This run uses the IHP SG13G2 PDK with a modified .lib file. The gates' delay, capacitance and power values were changed, so the results differ from those of the original IHP SG13G2. The other PDK files (.lef, .gds, wire RC) are unchanged.

## src/rtl/pool_requant_buffer.sv

```systemverilog
// Requantizes 2x2 average-pool window sums (divide by 4, round, saturate) and
// buffers them in a first-word-fall-through FIFO with end-of-frame tagging.
module pool_requant_buffer #(
  parameter int IN_WIDTH   = 6,
  parameter int OUT_WIDTH  = 4,
  parameter int FIFO_DEPTH = 8,
  parameter int POOL_W     = 16,
  parameter int POOL_H     = 16,
  parameter int ROUND      = 1
) (
  input  logic                 clk,
  input  logic                 rst,
  input  logic [IN_WIDTH-1:0]  din,
  input  logic                 din_valid,
  output logic                 din_ready,
  output logic [OUT_WIDTH-1:0] dout,
  output logic                 dout_valid,
  input  logic                 dout_ready,
  output logic                 dout_last,
  output logic                 overflow
);

  localparam int AW    = $clog2(FIFO_DEPTH);
  localparam int CNT_W = AW + 1;
  localparam int CW    = (POOL_W > 1) ? $clog2(POOL_W) : 1;
  localparam int RW    = (POOL_H > 1) ? $clog2(POOL_H) : 1;
  localparam int SW    = IN_WIDTH + 1;

  localparam logic [SW-1:0]    ROUND_ADD = (ROUND != 0) ? SW'(2) : '0;
  localparam logic [SW-1:0]    Q_MAX     = SW'((1 << OUT_WIDTH) - 1);
  localparam logic [CNT_W-1:0] DEPTH     = CNT_W'(FIFO_DEPTH);
  localparam logic [CNT_W-1:0] READY_MAX = CNT_W'(FIFO_DEPTH - 2);
  localparam logic [CW-1:0]    COL_LAST  = CW'(POOL_W - 1);
  localparam logic [RW-1:0]    ROW_LAST  = RW'(POOL_H - 1);

  typedef struct packed {
    logic                 last;
    logic [OUT_WIDTH-1:0] q;
  } entry_t;

  entry_t           mem [FIFO_DEPTH];
  logic [AW-1:0]    wr_ptr, rd_ptr;
  logic [CNT_W-1:0] count;
  logic [CW-1:0]    col_cnt;
  logic [RW-1:0]    row_cnt;

  logic [SW-1:0] sum, shifted;
  logic          at_last, full, push, pop, drop;
  entry_t        wr_entry, head;

  always_comb begin
    sum        = {1'b0, din} + ROUND_ADD;
    shifted    = sum >> 2;
    at_last    = (col_cnt == COL_LAST) && (row_cnt == ROW_LAST);
    wr_entry.q    = (shifted > Q_MAX) ? '1 : shifted[OUT_WIDTH-1:0];
    wr_entry.last = at_last;

    full       = (count == DEPTH);
    dout_valid = (count != '0);
    pop        = dout_valid && dout_ready;
    // A full FIFO still accepts a pulse when the head leaves in the same cycle.
    push       = din_valid && (!full || pop);
    drop       = din_valid && full && !pop;
    din_ready  = (count <= READY_MAX);

    head       = mem[rd_ptr];
    dout       = dout_valid ? head.q : '0;
    dout_last  = dout_valid && head.last;
  end

  // NOTE: the storage array has no reset; stale words are unreachable because
  // the pointers and count are reset, and leaving it out keeps it a plain RAM.
  always_ff @(posedge clk) begin
    if (push) mem[wr_ptr] <= wr_entry;
  end

  // NOTE: all sequential state uses non-blocking assignments so every register
  // samples pre-edge values regardless of statement order.
  always_ff @(posedge clk) begin
    if (rst) begin
      wr_ptr   <= '0;
      rd_ptr   <= '0;
      count    <= '0;
      col_cnt  <= '0;
      row_cnt  <= '0;
      overflow <= 1'b0;
    end else begin
      if (push) wr_ptr <= wr_ptr + 1'b1;
      if (pop)  rd_ptr <= rd_ptr + 1'b1;
      case ({push, pop})
        2'b10:   count <= count + 1'b1;
        2'b01:   count <= count - 1'b1;
        default: count <= count;
      endcase
      if (drop) overflow <= 1'b1;
      // Frame position tracks every pulse, dropped or not, to stay aligned.
      if (din_valid) begin
        if (at_last) begin
          col_cnt <= '0;
          row_cnt <= '0;
        end else if (col_cnt == COL_LAST) begin
          col_cnt <= '0;
          row_cnt <= row_cnt + 1'b1;
        end else begin
          col_cnt <= col_cnt + 1'b1;
        end
      end
    end
  end

endmodule

```

## config.mk

```make
export PLATFORM = ihp-sg13g2
export DESIGN_NAME = pool_requant_buffer
export DESIGN_NICKNAME = d
export VERILOG_FILES = /design/src/rtl/pool_requant_buffer.sv
export SDC_FILE = /design/constraint.sdc
export NUM_CORES = 1
export LEC_CHECK = 0
export BUFFER_PORTS_ARGS = -buffer_cell sg13g2_buf_1
export CAP_MARGIN = 0
export CELL_PAD_IN_SITES_DETAIL_PLACEMENT = 1
export CELL_PAD_IN_SITES_GLOBAL_PLACEMENT = 2
export CORE_UTILIZATION = 47
export CTS_BUF_LIST = sg13g2_buf_4 sg13g2_buf_8 sg13g2_buf_16
export CTS_CLUSTER_SIZE = 6
export DETAILED_ROUTE_END_ITERATION = 12
export LIB_FILES = /design/modified/sg13g2_stdcell_typ_1p20V_25C.lib
export PLACE_DENSITY_LB_ADDON = 0.1
export SLEW_MARGIN = 20
export SYNTH_ARGS = -nofsm -noshare
export SYNTH_HDL_FRONTEND = slang
export SYNTH_SLANG_ARGS = --single-unit
```

## constraint.sdc

```tcl
create_clock -name clk -period 3 [get_ports clk]
set_input_delay 0.45 -clock clk [delete_from_list [all_inputs] [get_ports clk]]
set_output_delay 0.45 -clock clk [all_outputs]
set_load 0.005 [all_outputs]
```

## ihp-sg13g2_excerpts/config.mk

```make
# Some lines of ihp-sg13g2/config.mk
# A value set with ?= is a default, which the design's own settings replace.
export DONT_USE_CELLS += \
sg13g2_lgcp_1 \
sg13g2_sighold \
sg13g2_slgcp_1 \
sg13g2_dfrbp_2
export MIN_ROUTING_LAYER    ?= Metal2
export MAX_ROUTING_LAYER    ?= Metal5
```

## ihp-sg13g2_excerpts/tech.lef

```lef
# Some lines of ihp-sg13g2/lef/sg13g2_tech.lef
LAYER Metal2
  TYPE ROUTING ;
  DIRECTION VERTICAL ;
  PITCH 0.48 ;
  WIDTH 0.20 ;
END Metal2
LAYER Metal3
  TYPE ROUTING ;
  DIRECTION HORIZONTAL ;
  PITCH 0.42 ;
  WIDTH 0.20 ;
END Metal3
LAYER Metal4
  TYPE ROUTING ;
  DIRECTION VERTICAL ;
  PITCH 0.48 ;
  WIDTH 0.20 ;
END Metal4
LAYER Metal5
  TYPE ROUTING ;
  DIRECTION HORIZONTAL ;
  PITCH 0.42 ;
  WIDTH 0.20 ;
END Metal5
# Some lines of ihp-sg13g2/lef/sg13g2_stdcell.lef
SITE CoreSite
  CLASS CORE ;
  SIZE 0.48 BY 3.78 ;
END CoreSite
```

## ihp-sg13g2_excerpts/setRC.tcl

```tcl
# Some lines of ihp-sg13g2/setRC.tcl
# kohm/um and pF/um, for estimates until the routed wires are extracted.
set_layer_rc -layer Metal2 -resistance 2.53519E-03 -capacitance 1.69121E-04
set_layer_rc -layer Metal3 -resistance 1.54329E-03 -capacitance 1.82832E-04
set_layer_rc -layer Metal4 -resistance 6.31424E-04 -capacitance 1.66454E-04
set_layer_rc -layer Metal5 -resistance 6.84051E-04 -capacitance 8.57431E-05
set_wire_rc -signal -resistance 2.07259E-03 -capacitance 1.73072E-04
set_wire_rc -clock -resistance 2.48603E-03 -capacitance 1.44812E-04
```

## ihp-sg13g2_excerpts/modified/cells.lib

```liberty
/* modified .lib (not the original values) */
/* An excerpt, not the whole library; the values are the modified ones that the flow read. Cells:
   for some kinds of gate, the type with the most total area after synthesis of run 1. Some cells of
   the worst setup path after synthesis of run 1 are included. Some of that path's arcs have their
   delay table, with only the index points near the path's slews and loads. Where several tables fit
   an arc's edges, the slowest sets its delay; tables that set no delay on this path are left out.
   Further tables are examples, with their first few index points only. Other cells, attributes and
   tables are omitted. */
/* /design/modified/sg13g2_stdcell_typ_1p20V_25C.lib (modified) */
library (sg13g2_stdcell_typ_1p20V_25C) {
  delay_model : table_lookup;
  capacitive_load_unit (1,pf);
  leakage_power_unit : "1pW";
  time_unit : "1ns";
  voltage_unit : "1V";
  nom_voltage : 1.2;
  power_lut_template (POWER_7x7ds1) {
    variable_1 : input_transition_time;
    variable_2 : total_output_net_capacitance;
  }
  lu_table_template (TIMING_DELAY_7x7ds1) {
    variable_1 : input_net_transition;
    variable_2 : total_output_net_capacitance;
  }
  power_lut_template (passive_POWER_7x1ds1) {
    variable_1 : input_transition_time;
  }
  cell (sg13g2_a21oi_1) {
    area : 9.072;
    cell_leakage_power : 72.1205;
    pin (Y) {
      direction : "output";
      function : "!((A1*A2)+B1)";
    }
    pin (A1) {
      direction : "input";
      capacitance : 0.00268239;
    }
    pin (A2) {
      direction : "input";
      capacitance : 0.00271405;
    }
    pin (B1) {
      direction : "input";
      capacitance : 0.00256168;
    }
  }
  cell (sg13g2_a21oi_2) {
    area : 14.5152;
    pin (Y) {
      direction : "output";
      function : "!((A1*A2)+B1)";
      timing () {
        related_pin : "A2";
        timing_sense : negative_unate;
        timing_type : combinational;
        cell_fall (TIMING_DELAY_7x7ds1) {
          index_1 ("0.0966, 0.174");
          index_2 ("0.001, 0.0468, 0.078");
          values ( \
            "0.0934327, 0.238424, 0.326347", \
            "0.117826, 0.282309, 0.373869" \
          );
        }
      }
    }
    pin (A1) {
      direction : "input";
      capacitance : 0.00517361;
    }
    pin (A2) {
      direction : "input";
      capacitance : 0.00541145;
    }
    pin (B1) {
      direction : "input";
      capacitance : 0.0050197;
    }
  }
  cell (sg13g2_and2_1) {
    area : 9.072;
    cell_leakage_power : 71.5572;
    pin (X) {
      direction : "output";
      function : "(A*B)";
      timing () {
        related_pin : "A";
        timing_sense : positive_unate;
        timing_type : combinational;
        cell_rise (TIMING_DELAY_7x7ds1) {
          index_1 ("0.0186, 0.0966");
          index_2 ("0.001, 0.0234, 0.039");
          values ( \
            "0.0543639, 0.110767, 0.146604", \
            "0.0807595, 0.137961, 0.173735" \
          );
        }
      }
    }
    pin (A) {
      direction : "input";
      capacitance : 0.00251713;
    }
    pin (B) {
      direction : "input";
      capacitance : 0.00251076;
    }
  }
  cell (sg13g2_buf_4) {
    area : 14.5152;
    cell_leakage_power : 202.412;
    pin (X) {
      direction : "output";
      function : "A";
      timing () {
        related_pin : "A";
        timing_sense : positive_unate;
        timing_type : combinational;
        cell_rise (TIMING_DELAY_7x7ds1) {
          index_1 ("0.0186, 0.0966, 0.174");
          index_2 ("0.001, 0.0936, 0.156");
          values ( \
            "0.0744058, 0.153796, 0.200019", \
            "0.11819, 0.198822, 0.244804", \
            "0.149172, 0.232401, 0.278206" \
          );
        }
      }
    }
    pin (A) {
      direction : "input";
      capacitance : 0.00299874;
    }
  }
  cell (sg13g2_dfrbpq_1) {
    area : 48.9888;
    cell_leakage_power : 479.885;
    pin (Q) {
      direction : "output";
      function : "IQ";
      timing () {
        related_pin : "CLK";
        timing_sense : non_unate;
        timing_type : rising_edge;
        cell_rise (TIMING_DELAY_7x7ds1) {
          index_1 ("0.0186, 0.0966, 0.174");
          index_2 ("0.001, 0.0234, 0.039");
          values ( \
            "0.212584, 0.301316, 0.360226", \
            "0.263681, 0.353195, 0.412262", \
            "0.298591, 0.38794, 0.446993" \
          );
        }
      }
    }
    pin (CLK) {
      direction : "input";
      capacitance : 0.00279738;
      internal_power () {
        rise_power (passive_POWER_7x1ds1) {
          index_1 ("0.0186, 0.0966");
          values ( \
            "0.00916884, 0.00884821" \
          );
        }
      }
    }
    pin (D) {
      direction : "input";
      capacitance : 0.00143382;
    }
    pin (RESET_B) {
      direction : "input";
      capacitance : 0.00513753;
    }
    ff (IQ,IQN) {
      clear : "RESET_B'";
      clocked_on : "CLK";
      next_state : "D";
    }
  }
  cell (sg13g2_inv_1) {
    area : 5.4432;
    cell_leakage_power : 42.2121;
    pin (Y) {
      direction : "output";
      function : "!(A)";
      timing () {
        related_pin : "A";
        timing_sense : negative_unate;
        timing_type : combinational;
        cell_rise (TIMING_DELAY_7x7ds1) {
          index_1 ("0.0186, 0.0966");
          index_2 ("0.001, 0.0234, 0.039");
          values ( \
            "0.0158348, 0.0653706, 0.0986655", \
            "0.0306717, 0.0980818, 0.132703" \
          );
        }
      }
    }
    pin (A) {
      direction : "input";
      capacitance : 0.00335492;
    }
  }
  cell (sg13g2_mux2_1) {
    area : 18.144;
    cell_leakage_power : 169.974;
    pin (X) {
      direction : "output";
      function : "(!S*A0)+(S*A1)";
      internal_power () {
        related_pin : "S";
        rise_power (POWER_7x7ds1) {
          index_1 ("0.0186, 0.0966, 0.174");
          index_2 ("0.001, 0.0234");
          values ( \
            "0.0107106, 0.0111597", \
            "0.0106028, 0.0110291", \
            "0.010566, 0.0109088" \
          );
        }
      }
    }
    pin (A0) {
      direction : "input";
      capacitance : 0.00236347;
    }
    pin (A1) {
      direction : "input";
      capacitance : 0.00245192;
    }
    pin (S) {
      direction : "input";
      capacitance : 0.00429276;
    }
  }
  cell (sg13g2_mux2_2) {
    area : 19.9584;
    pin (X) {
      direction : "output";
      function : "(!S*A0)+(S*A1)";
      timing () {
        related_pin : "S";
        timing_sense : negative_unate;
        timing_type : combinational;
        when : "(A0 * !A1)";
        cell_fall (TIMING_DELAY_7x7ds1) {
          index_1 ("0.0186, 0.0966, 0.174");
          index_2 ("0.001, 0.0468");
          values ( \
            "0.164759, 0.245711", \
            "0.199117, 0.280328", \
            "0.221063, 0.302074" \
          );
        }
      }
    }
    pin (A0) {
      direction : "input";
      capacitance : 0.00235627;
    }
    pin (A1) {
      direction : "input";
      capacitance : 0.00244398;
    }
    pin (S) {
      direction : "input";
      capacitance : 0.00428585;
    }
  }
  cell (sg13g2_nand3_1) {
    area : 9.072;
    cell_leakage_power : 54.0546;
    pin (Y) {
      direction : "output";
      function : "!(A*B*C)";
    }
    pin (A) {
      direction : "input";
      capacitance : 0.0025054;
    }
    pin (B) {
      direction : "input";
      capacitance : 0.00261826;
    }
    pin (C) {
      direction : "input";
      capacitance : 0.00259188;
    }
  }
  cell (sg13g2_nand4_1) {
    area : 10.8864;
    pin (Y) {
      direction : "output";
      function : "!(A*B*C*D)";
      timing () {
        related_pin : "D";
        timing_sense : negative_unate;
        timing_type : combinational;
        cell_rise (TIMING_DELAY_7x7ds1) {
          index_1 ("0.0186, 0.0966, 0.174");
          index_2 ("0.001, 0.0234");
          values ( \
            "0.0307591, 0.0901044", \
            "0.0608207, 0.129561", \
            "0.0788005, 0.162365" \
          );
        }
      }
    }
    pin (A) {
      direction : "input";
      capacitance : 0.0024978;
    }
    pin (B) {
      direction : "input";
      capacitance : 0.002619;
    }
    pin (C) {
      direction : "input";
      capacitance : 0.00263529;
    }
    pin (D) {
      direction : "input";
      capacitance : 0.00260943;
    }
  }
  cell (sg13g2_nor2_1) {
    area : 7.2576;
    cell_leakage_power : 61.3634;
    pin (Y) {
      direction : "output";
      function : "!(A+B)";
      internal_power () {
        related_pin : "B";
        rise_power (POWER_7x7ds1) {
          index_1 ("0.0186, 0.0966, 0.174");
          index_2 ("0.001, 0.0234, 0.039");
          values ( \
            "0.00191086, 0.00226826, 0.00227041", \
            "0.0018395, 0.00205158, 0.00208197", \
            "0.00197131, 0.00203266, 0.00204895" \
          );
        }
      }
    }
    pin (A) {
      direction : "input";
      capacitance : 0.00249336;
    }
    pin (B) {
      direction : "input";
      capacitance : 0.00239363;
    }
  }
  cell (sg13g2_nor2b_1) {
    area : 9.072;
    pin (Y) {
      direction : "output";
      function : "!(A+!B_N)";
      timing () {
        related_pin : "A";
        timing_sense : negative_unate;
        timing_type : combinational;
        cell_rise (TIMING_DELAY_7x7ds1) {
          index_1 ("0.0186, 0.0966");
          index_2 ("0.001, 0.0234");
          values ( \
            "0.0374413, 0.178173", \
            "0.0617493, 0.215562" \
          );
        }
      }
    }
    pin (A) {
      direction : "input";
      capacitance : 0.00239725;
    }
    pin (B_N) {
      direction : "input";
      capacitance : 0.00185806;
    }
  }
  cell (sg13g2_o21ai_1) {
    area : 9.072;
    cell_leakage_power : 119.042;
    pin (Y) {
      direction : "output";
      function : "!((A1+A2)*B1)";
      timing () {
        related_pin : "A1";
        timing_sense : negative_unate;
        timing_type : combinational;
        cell_rise (TIMING_DELAY_7x7ds1) {
          index_1 ("0.0186, 0.0966, 0.174");
          index_2 ("0.001, 0.0234, 0.039");
          values ( \
            "0.0741941, 0.248226, 0.367392", \
            "0.105837, 0.284196, 0.403676", \
            "0.126411, 0.314979, 0.434897" \
          );
        }
      }
    }
    pin (A1) {
      direction : "input";
      capacitance : 0.00401214;
    }
    pin (A2) {
      direction : "input";
      capacitance : 0.00397531;
    }
    pin (B1) {
      direction : "input";
      capacitance : 0.00381946;
    }
  }
  cell (sg13g2_or2_1) {
    area : 9.072;
    cell_leakage_power : 85.0223;
    pin (X) {
      direction : "output";
      function : "(A+B)";
      timing () {
        related_pin : "A";
        timing_sense : positive_unate;
        timing_type : combinational;
        cell_rise (TIMING_DELAY_7x7ds1) {
          index_1 ("0.0186, 0.0966, 0.174");
          index_2 ("0.001, 0.0234, 0.039");
          values ( \
            "0.074404, 0.16149, 0.218822", \
            "0.12346, 0.211237, 0.268638", \
            "0.155096, 0.24402, 0.301368" \
          );
        }
      }
    }
    pin (A) {
      direction : "input";
      capacitance : 0.00293781;
    }
    pin (B) {
      direction : "input";
      capacitance : 0.00273357;
    }
  }
  cell (sg13g2_tiehi) {
    area : 7.2576;
    cell_leakage_power : 35.4203;
    pin (L_HI) {
      direction : "output";
      function : "1";
    }
  }
  cell (sg13g2_xor2_1) {
    area : 14.5152;
    cell_leakage_power : 101.649;
    pin (X) {
      direction : "output";
      function : "(A^B)";
      timing () {
        related_pin : "A";
        timing_sense : non_unate;
        timing_type : combinational;
        cell_rise (TIMING_DELAY_7x7ds1) {
          index_1 ("0.0186, 0.0966, 0.174");
          index_2 ("0.001, 0.0234");
          values ( \
            "0.0569644, 0.184947", \
            "0.0847194, 0.217054", \
            "0.101704, 0.244081" \
          );
        }
      }
    }
    pin (A) {
      direction : "input";
      capacitance : 0.00563036;
    }
    pin (B) {
      direction : "input";
      capacitance : 0.0050329;
    }
  }
}
```

Results with the modified .lib:
# == Yosys cells after proc, flatten, opt, wreduce, memory -nomap -nowiden ==
# Memories as Yosys holds them, arrays and structs flattened. A register that Yosys moved wholly into a read port is not among the register bits.
# Cells that the tools add are included.
# classes
bitwise_logic,0
multipliers,0
n_reduce_logical,13
eq_ne,5
muxes,11
div_mod_pow,0
add_sub_neg,7
n_shift,0
magnitude_cmp,2
# ops
cell,count
$mux 4,6
$add 4x1->4 const B,3
$eq 4x4->1 const B,3
$pmux 4 s2,1
$add 6x2->7 const B,1
$add 3x1->3 const B,2
$logic_and 1x1->1,6
$mux 3,2
$gt 5x4->1 const B,1
$le 4x3->1 const B,1
$reduce_bool 2->1,2
$reduce_bool 4->1,1
$sub 4x1->4 const B,1
$eq 2x1->1 const B,1
$eq 2x2->1 const B,1
$logic_not 1->1,2
$mux 1,2
$reduce_and 2->1,1
$logic_or 1x1->1,1
# word_totals
inputBits,10
out_inout_bits,8
romBits,0
latchBits,0
word_cells,45
register_bits,19
ram_bits,40
memories,1
# mem_list
name,depth,word_bits,read_ports,rd_ports_with_merged_regs,write_ports,line,rtl
mem,8,5,1,1,1,41,entry_t mem [FIFO_DEPTH];

# == Depth between registers and ports, before layout ==
# Gate-level depths: netlist of run 1.
# depth
word_depth,6
mapped_depth,6
depth_no_buf,5

# == Worst setup path after synthesis of run 1 ==
# OpenSTA, ideal clock, no wires.
# synth_timing
kind,input port to flip-flop
start,in dout_ready
end,mem mem[2][1] (netlist name)
n_path_buf,1
arrival_ns,1.097
required_ns,2.830
path_slack_ns,1.733
stages,5
setup_ns,0.170
path_cell_list,nor2b_1 -> a21oi_2 -> nand4_1 -> buf_4 -> mux2_2
# synth_between
elab_chain_len,5
# synth_lines
item,line,rtl
start: declaration,18,"input logic dout_ready,"
$logic_and 1x1->1,60,pop = dout_valid && dout_ready;
$logic_or 1x1->1,62,push = din_valid && (!full || pop);
$logic_and 1x1->1,62,
$mux 1,74,if (push) mem[wr_ptr] <= wr_entry;
$mux 1 (implied by the code),74,
end: declaration,41,
# No other way between the ends.

# == The excerpt's cells in the synthesized netlist of run 1 ==
# synth_cell_usage
cell_type,count,area_um2
dfrbpq_1,62,3037.3
mux2_1,32,580.6
mux2_2,10,199.6
nor2_1,24,174.2
a21oi_1,15,136.1
xor2_1,8,116.1
nand3_1,9,81.6
buf_4,5,72.6
nand4_1,6,65.3
inv_1,11,59.9
nor2b_1,5,45.4
o21ai_1,5,45.4
and2_1,4,36.3
a21oi_2,2,29.0
or2_1,1,9.1
tiehi,1,7.3
other types (17),61,934.3
all cells,261,5630.0

# == Worst setup path after synthesis of run 1, arc by arc ==
# OpenSTA, ideal clock, no wires.
# synth_path_start
kind,input port to flip-flop
port_arrival_ns,0.4500
# synth_arcs
cell_type,pins,edges,input_transition_ns,output_load_pF,cell_delay_ns
nor2b_1,A -> Y,fall -> rise,0.0000,0.0164,0.1265
a21oi_2,A2 -> Y,rise -> fall,0.1612,0.0150,0.1632
nand4_1,D -> Y,fall -> rise,0.1151,0.0031,0.0720
buf_4,A -> X,rise -> rise,0.0498,0.0216,0.1097
mux2_2,S -> X,rise -> fall,0.0418,0.0014,0.1758
# synth_capture
arrival_ns,1.0972
required_ns,2.8301
path_slack_ns,1.7329

Results with the modified .lib:
==> impl.org, run 1 <==
** Clocking
- For the worst-skew pair, the clock arrives at the later sink with an insertion delay of between 0.4 and 0.5 ns.
- After clock tree synthesis, the clock-pin slew on the worst setup and hold paths is about 0.030 ns.
- Bufs on Longest Clock Path :: 2
- H-tree Lvls :: 4
- Count of hold buffers inserted by post-cts repair :: 0
- CTS saw just over 60 sinks.
- CTS tree :: built
- CTS root buffer :: buf_4
- Post-CTS Setup Bufs :: 0
- CTS resizes :: 0
- Number of clock buffers inserted by TritonCTS :: 17

** Floorplan
- After floorplanning, the core was divided into 28 placement rows.
- Starting density of the core :: 48.8%
- Tapcell Cnt :: 0
- Count of pins on the block boundary :: 18
- Die outline height :: around 140 µm
- Die outline width :: roughly 140 µm
- Die Footprint :: 0.0209 mm²
- Area of the core region :: between 0.01 and 0.015 mm²

** Worst setup path
- Max FO, Critical Path :: 6
- Crit start category :: flop
- STA puts the critical path data required time at roughly 2.6 ns.
- Register-to-Register Path Depth :: 5
- STA classifies the critical path endpoint as an output port.
- CP arrival :: 1.78 ns
- Worst flop-to-flop path startpoint :: count[0]$_SDFFE_PP0P_
- Path type of the worst setup path :: flop to output port

** Detailed routing
- Post-detailed-route via-to-cell ratio :: ~5.8
- Metal3 WL :: 3.74 mm
- Antenna Violating Nets Remaining :: 0
- Total Routed Length :: 9.37 mm
- Highest metal layer with signal wires :: Metal4
- The first routing iteration left 132 violations.
- Detailed-router iteration count before antenna repair :: 6
- After detailed routing, the Metal4 layer carries roughly 55 µm of wire.
- In the final routing, the length of wire on Metal2 measures 5.58 mm.
- Via count :: roughly 2000
- After detailed routing, the average wire length per cell comes to 26.8 µm.
- DRC violations left :: 0

** Finish
- Number of filler instances in the final layout :: ~690
- Final instance area :: 0.00683 mm²
- Sequential Area :: a little over 0.003 mm²
- Area of combinational cells with multiple inputs :: between 0.002 and 0.0025 mm²
- Proportion of layout cells with a drive suffix above 1 :: 10.3%
- Antenna Diode Count :: 0
- In the final design database the tool counted between 300 and 400 nets.
- Synthesis-to-layout area growth :: 21.3%
- Fin util :: about three fifths

** Yosys
- Summed over all instances, the cell type with the most area after synthesis is dfrbpq_1.
- Of the post-synthesis cell area, the dominant cell type holds 53.9%.
- Netlist area before placement :: about 0.0056 mm²
- Total of warnings raised by yosys :: 1
- Dividing the synthesized area by the synthesized cell count gives ~22 µm².
- After synthesis, the netlist uses 33 different library cells.
- Gate Count Post-Synth :: 261
- Dominant register cell in the synthesized netlist :: dfrbpq_1
- Sequential share of the synthesized area :: about 54%
- Most frequent cells after synthesis :: dfrbpq_1 (62), mux2_1 (32), nor2_1 (24), a21oi_1 (15)
- Dominant cell by count in the synthesized netlist :: dfrbpq_1
- Flip-flop and latch count after synthesis :: just over 60
- Top cells by area in the synthesized netlist :: dfrbpq_1 (54%), mux2_1 (10%), mux4_1 (6.8%)

** Power and ir drop
- Comb pwr share :: approximately a tenth
- Internal portion of total power :: a little under 2 mW
- The worst-case IR drop observed on VDD is about 0.004 V.
- Summed over all cells, the static leakage comes to between 150 and 200 nW.
- Net switching is approximately 17% of the power.
- The analysis attributes to net switching a power of 398 µW.
- In this run, flip-flops and latches consume a little under half of the power.
- In this run, the clock network consumes 44.0% of the power.
- Post-route total power :: approximately 2.3 mW
- Dividing total power by cell area gives a power density of 342 mW/mm².

** Global route
- The total overflow left after global routing is 0.
- Global-route usage over all layers :: approximately 6.6%
- The first global-routing pass estimated approximately 15 mm of wire.
- Antenna violations before repair :: 0
- The number of global-route vias before repair came to 2233.
- Pin count of the biggest net entering global routing :: 17

** Timing
- Static timing analysis puts the maximum clock frequency at between 400 and 500 MHz.
- Hold is met by 0.295 ns.
- Headroom to the max-slew limit came out at about four fifths.
- Clock skew on the completed layout was measured at ~0.0019 ns.
- The final critical path takes up 74.3% of the cycle.
- Setup TNS :: 0 ns
- The max-fanout violation count was 1.
- Setup violations remaining at the end of the flow were counted as 0.
- RSZ-0062 raised after global routing :: no
- Measured slew at the worst slew-check pin :: 0.504 ns
- The count of final hold-check violations came to 0.
- Max-slew violation total from the final report :: 0
- The clock period could shrink to 2.23 ns.

** Status
- The run finished, with violations left.
- Violations in the final reports :: max-fanout violations

** Placement
- Area of placed instances :: slightly above 0.006 mm²
- Global placement routability congestion :: ~0.44
- DPL Wire Length :: 6.58 mm
- Buffers placed on the I/O ports in this run total 16.

** Worst hold path
- The worst hold path belongs to the class input port to flop.
- Cell depth of the worst hold path :: 2
- Source of the worst hold timing path :: rst

** Job
- Maximum Capacitance Violations :: 0
==> layer usage <==
metal | vias up | GRT usage, %
Metal4 | 0 | 0
Metal1 | 1086 | -
Metal3 | 22 | 9.46
Metal5 | - | 0
Metal2 | 913 | 18.2
==> worst paths after layout <==
| path | end | slack [ns] |
|---|---|---|
| worst max-delay path | dout[0] | 0.77 |
| worst min-delay path | rd_ptr[0]$_SDFFE_PP0P_ | 0.29 |
| worst min register to register | overflow$_SDFFE_PP0P_ | 0.40 |
| worst max register to register | mem[6][0]$_DFFE_PP_ | 1.36 |
==> final cells by class <==
type	instances	area share, %
clock buffer	19	11.3
multi-input combinational	170	34.1
timing repair buffer	26	2.76
inverter	11	0.876
sequential	62	44.5
tie	62	6.59
==> cell usage in the layout, fill, tap and decap left out <==
| master | n |
|---|---|
| dfrbpq_1 | 62 |
| tiehi | 62 |
| mux2_1 | 32 |
| buf_1 | 26 |
| nor2_1 | 24 |
| buf_16 | 16 |
| a21oi_1 | 15 |
| inv_1 | 11 |
| nand2_1 | 11 |
| mux4_1 | 10 |
| mux2_2 | 10 |
| nand3_1 | 9 |
| xor2_1 | 8 |
| xnor2_1 | 7 |
| nand4_1 | 6 |
| nand2b_1 | 5 |
| o21ai_1 | 5 |
| nor2b_1 | 5 |
| and2_1 | 4 |
| nor3_1 | 3 |
| buf_4 | 3 |
| a21oi_2 | 2 |
| nand2_2 | 2 |
| a22oi_1 | 2 |
| nand3b_1 | 2 |
| a221oi_1 | 2 |
| nor4_2 | 1 |
| nor3_2 | 1 |
| nor2_2 | 1 |
| nor4_1 | 1 |
| or2_1 | 1 |
| and4_1 | 1 |
==> kinds of logic (layout without fill, tap and decap cells) <==
group | after synthesis | in the layout | share of synthesized area, %
AOI/OAI and AO/OA | 26 | 26 | 4.64
xor gates and xnor gates | 15 | 15 | 3.87
buffers and inverters | 28 | 56 | 4.61
DFF | 62 | 62 | 53.9
muxes | 52 | 52 | 20.6
other | 1 | 62 | 0.129
and+or+nand+nor | 77 | 77 | 12.2
==> sequential cells by signal, summed over array words and instances (netlist names), named ones only <==
name      cells
rd_ptr        3
count         4
wr_ptr        3
col_cnt       4
row_cnt       4
overflow      1
mem          40
==> through the flow <==
stage,setup slack (ns),instances
6_report,0.770,350
5_1_grt,0.624,350
4_1_cts,0.716,350
3_5_place_dp,1.19,331
3_3_place_gp,1.20,331
2_1_floorplan,1.73,322
==> power groups by stage <==
stage | sequential (mW) | clock, mW | combinational, mW
floorplan | 1.08 | 0 | 0.189
global placement | 1.09 | 0 | 0.213
detailed placement | 1.10 | 0 | 0.220
CTS | 1.09 | 1.05 | 0.223
global route | 1.10 | 1.09 | 0.243
finish | 1.09 | 1.03 | 0.221
==> critical path: stages, from the launching register on <==
cell	delay [ns]
dfrbpq_1	0.42
buf_1	0.35
mux4_1	0.33
nand2_1	0.05
a21oi_1	0.08
buf_1	0.11
Power figures use the tool's default switching activity.
==> run 2: changes to the inputs <==
--- a/config.mk
+++ b/config.mk
@@ -5,11 +5,12 @@
 export SDC_FILE = /design/constraint.sdc
 export NUM_CORES = 1
 export LEC_CHECK = 0
+export ABC_AREA = 1
 export BUFFER_PORTS_ARGS = -buffer_cell sg13g2_buf_1
 export CAP_MARGIN = 0
 export CELL_PAD_IN_SITES_DETAIL_PLACEMENT = 1
 export CELL_PAD_IN_SITES_GLOBAL_PLACEMENT = 2
-export CORE_UTILIZATION = 47
+export CORE_UTILIZATION = 36
 export CTS_BUF_LIST = sg13g2_buf_4 sg13g2_buf_8 sg13g2_buf_16
 export CTS_CLUSTER_SIZE = 6
 export DETAILED_ROUTE_END_ITERATION = 12
==> constraint.sdc (replaced) <==
create_clock -name clk -period 2.05 [get_ports clk]
set_input_delay 0.3075 -clock clk [delete_from_list [all_inputs] [get_ports clk]]
set_output_delay 0.3075 -clock clk [all_outputs]
set_load 0.005 [all_outputs]
Results with the modified .lib:
==> run 2 against run 1 <==
The flow still finishes with violations (max-fanout violations). Cell count increased by 38%. Combinational power increased to 2.6 times the previous value. Design area increased by 3.4%. Global-route usage decreased by 0.85 points. Clock skew increased by 0.0010 ns. Register-to-register slack got worse by 0.65 ns. Sequential cell count unchanged. Via count increased by 26%. Critical path type unchanged. Largest cell class unchanged.
==> impl.org, run 2 <==
** Status
- The run finished, with violations left.
- The checks that failed: max-fanout violations.

** Floorplan
- Tapcell Cnt :: 0 (unchanged)
- The core box area came to 0.0157 mm² (+36%).
- Count of pins on the block boundary :: 18 (unchanged)
- Starting density of the core :: 36.7% (-12 points)
- Die Footprint :: 0.0261 mm² (+25%)
- The height of the die came to 161 µm (+12%).
- The die boundary width was 161 µm (+12%).
- The number of rows created at floorplan is 33 (+18%).

** Clocking
- CTS root buffer :: buf_4
- The number of buffers between clock root and the deepest sink is 2 (unchanged).
- TritonCTS built the clock tree.
- Number of clock buffers inserted by TritonCTS :: 17 (unchanged)
- H-tree Lvls :: 4 (unchanged)
- Later-pin clock latency in the skew report :: 0.43 ns (about the same)
- Clk slew on worst S/H paths :: 0.03 ns (about the same)
- # clock sinks :: 62 (unchanged)

** Worst setup path
- The worst setup path is captured at an output port.
- Standard cell with the maximum stage delay on the critical path :: dfrbpq_2
- The cell family contributing the most delay on the critical path is buffers and inverters.
- Cell breakdown of the critical path :: buf_1, buf_2, o21ai_1, o21ai_1, o21ai_1, nor2b_1, buf_1
- The stage delay of the slowest cell on the critical path came to 0.31 ns (-0.11 ns).
- The required arrival time at the worst endpoint is 1.74 ns (-0.81 ns).
- Crit start category :: flop
- Max FO, Critical Path :: 7 (+1)
- CP bufs+invs :: 3 (+1)
- Worst reg-to-reg setup slack :: 0.71 ns (-0.65 ns)
- CP arrival :: 1.52 ns (-0.26 ns)
- Worst flop-to-flop path startpoint :: count[0]$_SDFFE_PP0P_
- Critical R2R Capture :: mem[1][2]$_DFFE_PP_
- By instance count, the cell type seen most on the critical path is o21ai_1.
- Register-to-Register Path Depth :: 9 (+4)
- Destination of the critical timing path :: dout[2]
- Crit. path cell count :: 7 (+2)
- Path type of the worst setup path :: flop to output port

** Yosys
- The synthesized-area fraction occupied by xor and xnor cells came to 0.504% (-3.4 points).
- After synthesis, the largest family of logic cells by area is simple AND/OR/NAND/NOR gates.
- The count of distinct cell types in the synthesized netlist came to 27 (-18%).
- Among all flip-flop cells after synthesis, the most frequent one is dfrbpq_1.
- The synthesized design spends more area on one cell type than any other, namely dfrbpq_1.
- Most frequent cells after synthesis :: nand2_1 (71), o21ai_1 (63), dfrbpq_1 (62), inv_1 (56), nand3_1 (29)
- The post-synthesis cell count came to 385 (+48%).
- By area the synthesized netlist is led by dfrbpq_1 (53%), o21ai_1 (9.9%), nand2_1 (9.0%).
- Netlist area before placement :: 0.00576 mm² (+2.3%)
- The post-synthesis simple-gate area fraction is 26.4% (+14 points).
- Flip-flop and latch count after synthesis :: 62 (unchanged)
- Sequential share of the synthesized area :: 52.8% (-1.2 points)
- Multiplexer fraction of the synthesized cell area :: 1.26% (-19 points)
- Post-synthesis compound-gate area fraction :: 10.9% (+6.2 points)
- nand2_1 is the most common cell in the netlist.
- The number of warnings issued by yosys was 1 (unchanged).
- Share of Yosys cell area claimed by the top area cell type :: 52.8% (-1.2 points)
- Average cell area after synthesis :: 15.0 µm² (-31%)

** Finish
- Proportion of layout cells with a drive suffix above 1 :: 10.5% (+0.25 points)
- From synthesis to final layout, the design area changed by 22.7%.
- Flip-flop count of the largest register, all copies and words added :: 40 (unchanged)
- Most frequent standard cell in the layout excluding fill and tap cells :: nand2_1
- The final standard cell area without fillers came to 0.00706 mm² (+3.4%).
- Commonest non-fill, non-tap cells in the layout :: nand2_1 (71), o21ai_1 (63), tiehi (62)
- Largest reg by FF count :: mem
- The count of antenna diodes in the layout was 0 (unchanged).
- The final-stage net count was 494 (+37%).

** Placement
- Area of placed instances :: 0.00629 mm² (+3.7%)
- The count of port buffers added during placement is 16 (unchanged).
- Global placement routability congestion :: 0.457 (+3.5%)
- DPL Wire Length :: 7.70 mm (+17%)

** Timing
- Based on the critical path, the design can be clocked at up to about 550 MHz.
- Worst setup skew after layout :: 0.00294 ns (+0.00101 ns)
- Period Utilization, post-route :: 89.0%
- The tightest slew margin relative to the limit is 85.9% (+6.0 points).
- The setup violation total in the final timing report came to 0 (unchanged).
- Setup repair after global routing left no endpoint under its margin.
- Final Hold Vio Count :: 0 (unchanged)
- After layout, the minimum clock period comes to 1.82 ns.
- The worst slack on hold paths came to 0.0875 ns (-0.207 ns).
- The pin slew with the least headroom to its limit came to 0.354 ns (-0.150 ns).
- Number of max-fanout violations in the final report :: 1 (unchanged)
- Max-slew violation total from the final report :: 0 (unchanged)
- Setup TNS :: 0 ns (unchanged)

** Job
- The number of maximum-capacitance violations came to 0 (unchanged).

** Power and ir drop
- IR drop worst, VDD :: 0.00666 V (+64%)
- The standby leakage power is 338 nW (+69%).
- Power density over the cells :: 529 mW/mm² (+55%)

** Worst hold path
- Class of the most critical hold timing path :: input port to flop
- Cell depth of the worst hold path :: 2 (unchanged)
- Source of the worst hold timing path :: rst

** Global route
- Antenna violations before repair :: 0 (unchanged)
- The first-pass GRT wire length came to 16.7 mm (+10%).
- Global-route usage over all layers :: 5.79% (-0.85 points)
- The total global routing overflow is 0 (unchanged).
- Pin count of the biggest net entering global routing :: 17 (unchanged)
- Via count of the first global-routing pass :: 2725 (+22%)

** Detailed routing
- The vias after detailed routing is 2541 (+26%).
- Antenna Violating Nets Remaining :: 0 (unchanged)
- Total Routed Length :: 10.2 mm (+9.1%)
- Post-detailed-route via-to-cell ratio :: 5.25 (-9.1%)
- Detailed-router iteration count before antenna repair :: 4 (-2)
- The count of routing violations after the opening detailed-route iteration is 94 (-29%).
- The detailed-route wire length per cell was 21.1 µm (-21%).
- The DRC violation count after routing was 0 (unchanged).
run 2: kinds of logic (layout without fill, tap and decap cells):
family,after synthesis,count (layout)
mux,4,4
xor+xnor,2,2
simple gates,176,176
compound gates,69,69
buf+inv,71,109
flops,62,62
other cells,1,62
run 2: worst min-delay path by stage:
stage / endpoint / slack [ns]
after floorplan: mem[2][0]$_DFFE_PP_ / 0.34
after global placement: mem[0][0]$_DFFE_PP_ / 0.35
after detailed placement: mem[4][1]$_DFFE_PP_ / 0.36
after CTS: col_cnt[0]$_SDFFE_PP0P_ / 0.08
after global routing: col_cnt[3]$_SDFFE_PP0P_ / 0.07
final: col_cnt[0]$_SDFFE_PP0P_ / 0.09
run 2: area by class of cell:
| cell class | instances | area [µm²] |
|---|---|---|
| fill | 1115 | 8630 |
| multi-input combinational | 251 | 2250 |
| tie | 62 | 450 |
| inverter | 61 | 341 |
| clock buffer | 19 | 769 |
| timing repair buffer | 29 | 212 |
| sequential | 62 | 3040 |
run 2: what timing repair did:
| action | CTS | global route |
|---|---|---|
| hold buffers | 0 | 0 |
| setup buffers | 0 | 0 |
| setup endpoints to repair | 0 | 4 |
| gates resized for setup | 0 | 3 |
run 2: per-layer routing:
layer   track usage (%)  vias to the layer above  routed length, µm  part of all wire, %
Metal5                0                        -                  0                    0
Metal1                -                     1409                  -                    -
Metal2             15.3                     1104               5740                   56
Metal3             8.65                       28               4300                   42
Metal4                0                        0                177                  1.7
run 2: stage by stage:
step	std cells	worst slack [ns]	power (mW)	util [%]
CTS	484	0.0375	3.78	45.0
global placement	465	0.540	2.23	40.1
global route	484	0.0400	3.94	45.0
floorplan	446	0.972	2.09	-
detailed placement	465	0.520	2.24	40.1
finish	484	0.226	3.73	45.0
run 2: power breakdown:
group / switching [mW] / total, mW / internal, mW
logic: 0.355 / 0.568 / 0.213
clock network: 0.411 / 1.52 / 1.11
registers: 0.0703 / 1.65 / 1.58
==> run 3: changes to the inputs <==
--- a/config.mk
+++ b/config.mk
@@ -10,6 +10,7 @@
 export CAP_MARGIN = 0
 export CELL_PAD_IN_SITES_DETAIL_PLACEMENT = 1
 export CELL_PAD_IN_SITES_GLOBAL_PLACEMENT = 2
+export CORE_ASPECT_RATIO = 0.75
 export CORE_UTILIZATION = 36
 export CTS_BUF_LIST = sg13g2_buf_4 sg13g2_buf_8 sg13g2_buf_16
 export CTS_CLUSTER_SIZE = 6
Results with the modified .lib:
==> run 3 against run 2 <==
The flow still finishes with violations (max-fanout violations). Clock skew rose by 0.0017 ns. Combinational power fell by 0.9%. Clock-buffer cell count did not move. Wire length fell by 0.53%. Die area rose by 0.35%. Global-route usage fell by 0.11 points. Sequential power barely moved. Clock power barely moved.
==> impl.org, run 3 (synthesis results as in run 2) <==
** Worst setup path
- Path type of the worst setup path :: flop to output port
- The required arrival time at the worst endpoint came to 1.74 ns (about the same).
- STA classifies the critical path startpoint as a flop.
- Sort of element at the end of the critical path :: output port
- The arrival time at the worst endpoint came to 1.50 ns (-0.02 ns).
- The biggest fanout along the worst timing path came to 8 (+1).

** Floorplan
- The floorplan die area is 0.0262 mm² (+0.35%).
- Tapcell Cnt :: 0 (unchanged)
- Count of pins on the block boundary :: 18 (unchanged)
- Area of the core region :: 0.0154 mm² (-1.9%)
- Number of standard-cell rows in the floorplan :: 28 (-15%)
- Die outline height :: 145 µm (-10%)
- The starting density of the core came to 37.4% (+0.70 points).
- The die boundary width came to 181 µm (+12%).

** Clocking
- Post-CTS Setup Bufs :: 0 (unchanged)
- CTS resizes :: 0 (unchanged)
- H-tree Lvls :: 4 (unchanged)
- The clock-pin slew of the registers on the worst-case setup and hold paths was 0.03 ns (about the same).
- The clock latency reported for the late side of the worst-skew pair was 0.28 ns (-0.15 ns).
- The number of clock sinks is 62 (unchanged).
- CTS root buffer :: buf_8
- The count of hold buffers inserted by post-cts repair is 0 (unchanged).
- CTS tree :: built
- Bufs on Longest Clock Path :: 2 (unchanged)
- The total CTS buffers came to 17 (unchanged).

** Status
- Outcome :: complete, but fails checks
- Violations in the final reports :: max-fanout violations

** Power and ir drop
- The largest vdd supply drop is 0.00593 V (-11%).
- The standby leakage power is 326 nW (-3.3%).
- The total chip power was 3.72 mW (-0.52%).
- Power density over the cells :: 526 mW/mm² (-0.57%)

** Detailed routing
- The count of routing violations after the opening detailed-route iteration was 94 (unchanged).
- The detailed-route wire length per cell was 21.0 µm (-0.53%).
- Antenna Violating Nets Remaining :: 0 (unchanged)
- Via count :: 2545 (+0.16%)
- The final routed wirelength across all metal layers was 10.2 mm (-0.53%).
- The first-pass iteration count of the detailed router is 4 (unchanged).
- DRC violations left :: 0 (unchanged)
- The average vias per placed instance was 5.26 (+0.16%).

** Timing
- The maximum clock frequency was 552 MHz (+0.68%).
- The smallest setup slack after layout is 0.239 ns (+0.0124 ns).
- Worst setup skew after layout :: 0.00465 ns (+0.00171 ns)
- The count of final hold-check violations is 0 (unchanged).
- The final-layout setup total negative slack was 0 ns (unchanged).
- The tightest slew margin relative to the limit is 86.3% (+0.44 points).
- Period Utilization, post-route :: 88.4% (-0.60 points)
- Number of max-fanout violations in the final report :: 1 (unchanged)
- The setup violation total in the final timing report came to 0 (unchanged).
- Shortest clock period the worst path allows after layout :: 1.81 ns (-0.0124 ns)
- Setup repair after global routing left no endpoint under its margin.
- Max-slew violation total from the final report :: 0 (unchanged)
- The pin slew with the least headroom to its limit was 0.343 ns (-0.0112 ns).

** Global route
- Via count of the first global-routing pass :: 2819 (+3.4%)
- Remaining global-route overflow :: 0 (unchanged)
- The initial antenna violation count was 0 (unchanged).
- Pin count of the biggest net entering global routing :: 17 (unchanged)
- Global-route wire length before repair :: 17.0 mm (+1.9%)
- Global-route usage over all layers :: 5.68% (-0.11 points)

** Worst hold path
- In this run the worst hold path is classified as input port to flop.

** Finish
- Synthesis-to-layout area growth :: 22.7% (about the same)
- The flip-flop count of the largest register after layout came to 40 (unchanged).
- Antenna Diode Count :: 0 (unchanged)
- Most frequent standard cell in the layout excluding fill and tap cells :: nand2_1
- Post-route insts no fill :: 484 (unchanged)
- Commonest non-fill, non-tap cells in the layout :: nand2_1 (71), o21ai_1 (63), dfrbpq_1 (62), tiehi (62), inv_1 (56)
- Proportion of layout cells with a drive suffix above 1 :: 9.92% (-0.62 points)
- mem holds more flip-flops than any other register.
- The final-stage net count is 494 (unchanged).
- Final instance area :: 0.00707 mm² (about the same)

** Placement
- Place WS :: 0.525 ns (+0.00513 ns)
- The total placed cells including tap cells was 465 (unchanged).
- The count of port buffers added during placement was 16 (unchanged).
- Global placement routability congestion :: 0.440 (-3.7%)
- The half-perimeter wire length after detailed placement was 7.71 mm (+0.12%).
- The instance area after placement came to 0.00629 mm² (unchanged).

** Job
- Maximum Capacitance Violations :: 0 (unchanged)
==> run 3: where the power goes <==
| group | total [mW] | internal, mW | switching, mW |
|---|---|---|---|
| registers | 1.66 | 1.58 | 0.0737 |
| clock network | 1.50 | 1.09 | 0.409 |
| logic | 0.563 | 0.210 | 0.353 |
| total | 3.72 | 2.88 | 0.835 |
==> run 3: worst max-delay path, stage by stage, from the launching register on <==
cell	delay [ns]
dfrbpq_1	0.29
buf_1	0.20
buf_1	0.22
o21ai_1	0.12
o21ai_1	0.13
o21ai_1	0.09
nor2b_1	0.08
buf_1	0.11
==> run 3: metrics by stage <==
stage | hold slack [ns] | utilization (%)
after floorplan | 0.339 | -
after global placement | 0.353 | 40.8
after detailed placement | 0.356 | 40.8
after CTS | 0.238 | 45.9
after global routing | 0.245 | 45.9
final | 0.244 | 45.9
==> run 3: layout make-up <==
class / instances / area [µm²]
clock buffers: 19 / 778
inverters: 61 / 341
flip-flops and latches: 62 / 3040
multi-input cells: 251 / 2250
repair buffers: 29 / 210
tie cells: 62 / 450
fillers: 1098 / 8330
==> run 3: metal layers <==
metal	vias up	track usage, %	wire, µm
Metal1	1408	-	-
Metal2	1115	13.4	5350
Metal3	22	9.67	4740
Metal4	0	0	72
Metal5	-	0	0
==> run 3: worst paths after layout <==
path | start | endpoint | slack, ns | cells after the start
setup / recovery | flop | dout_last | 0.24 | 7
hold / removal | rst | col_cnt[0]$_SDFFE_PP0P_ | 0.24 | 2
setup reg to reg | count[0]$_SDFFE_PP0P_ | mem[1][4]$_DFFE_PP_ | 0.68 | 9
hold reg to reg | mem[0][0]$_DFFE_PP_ | mem[0][0]$_DFFE_PP_ | 0.36 | 2
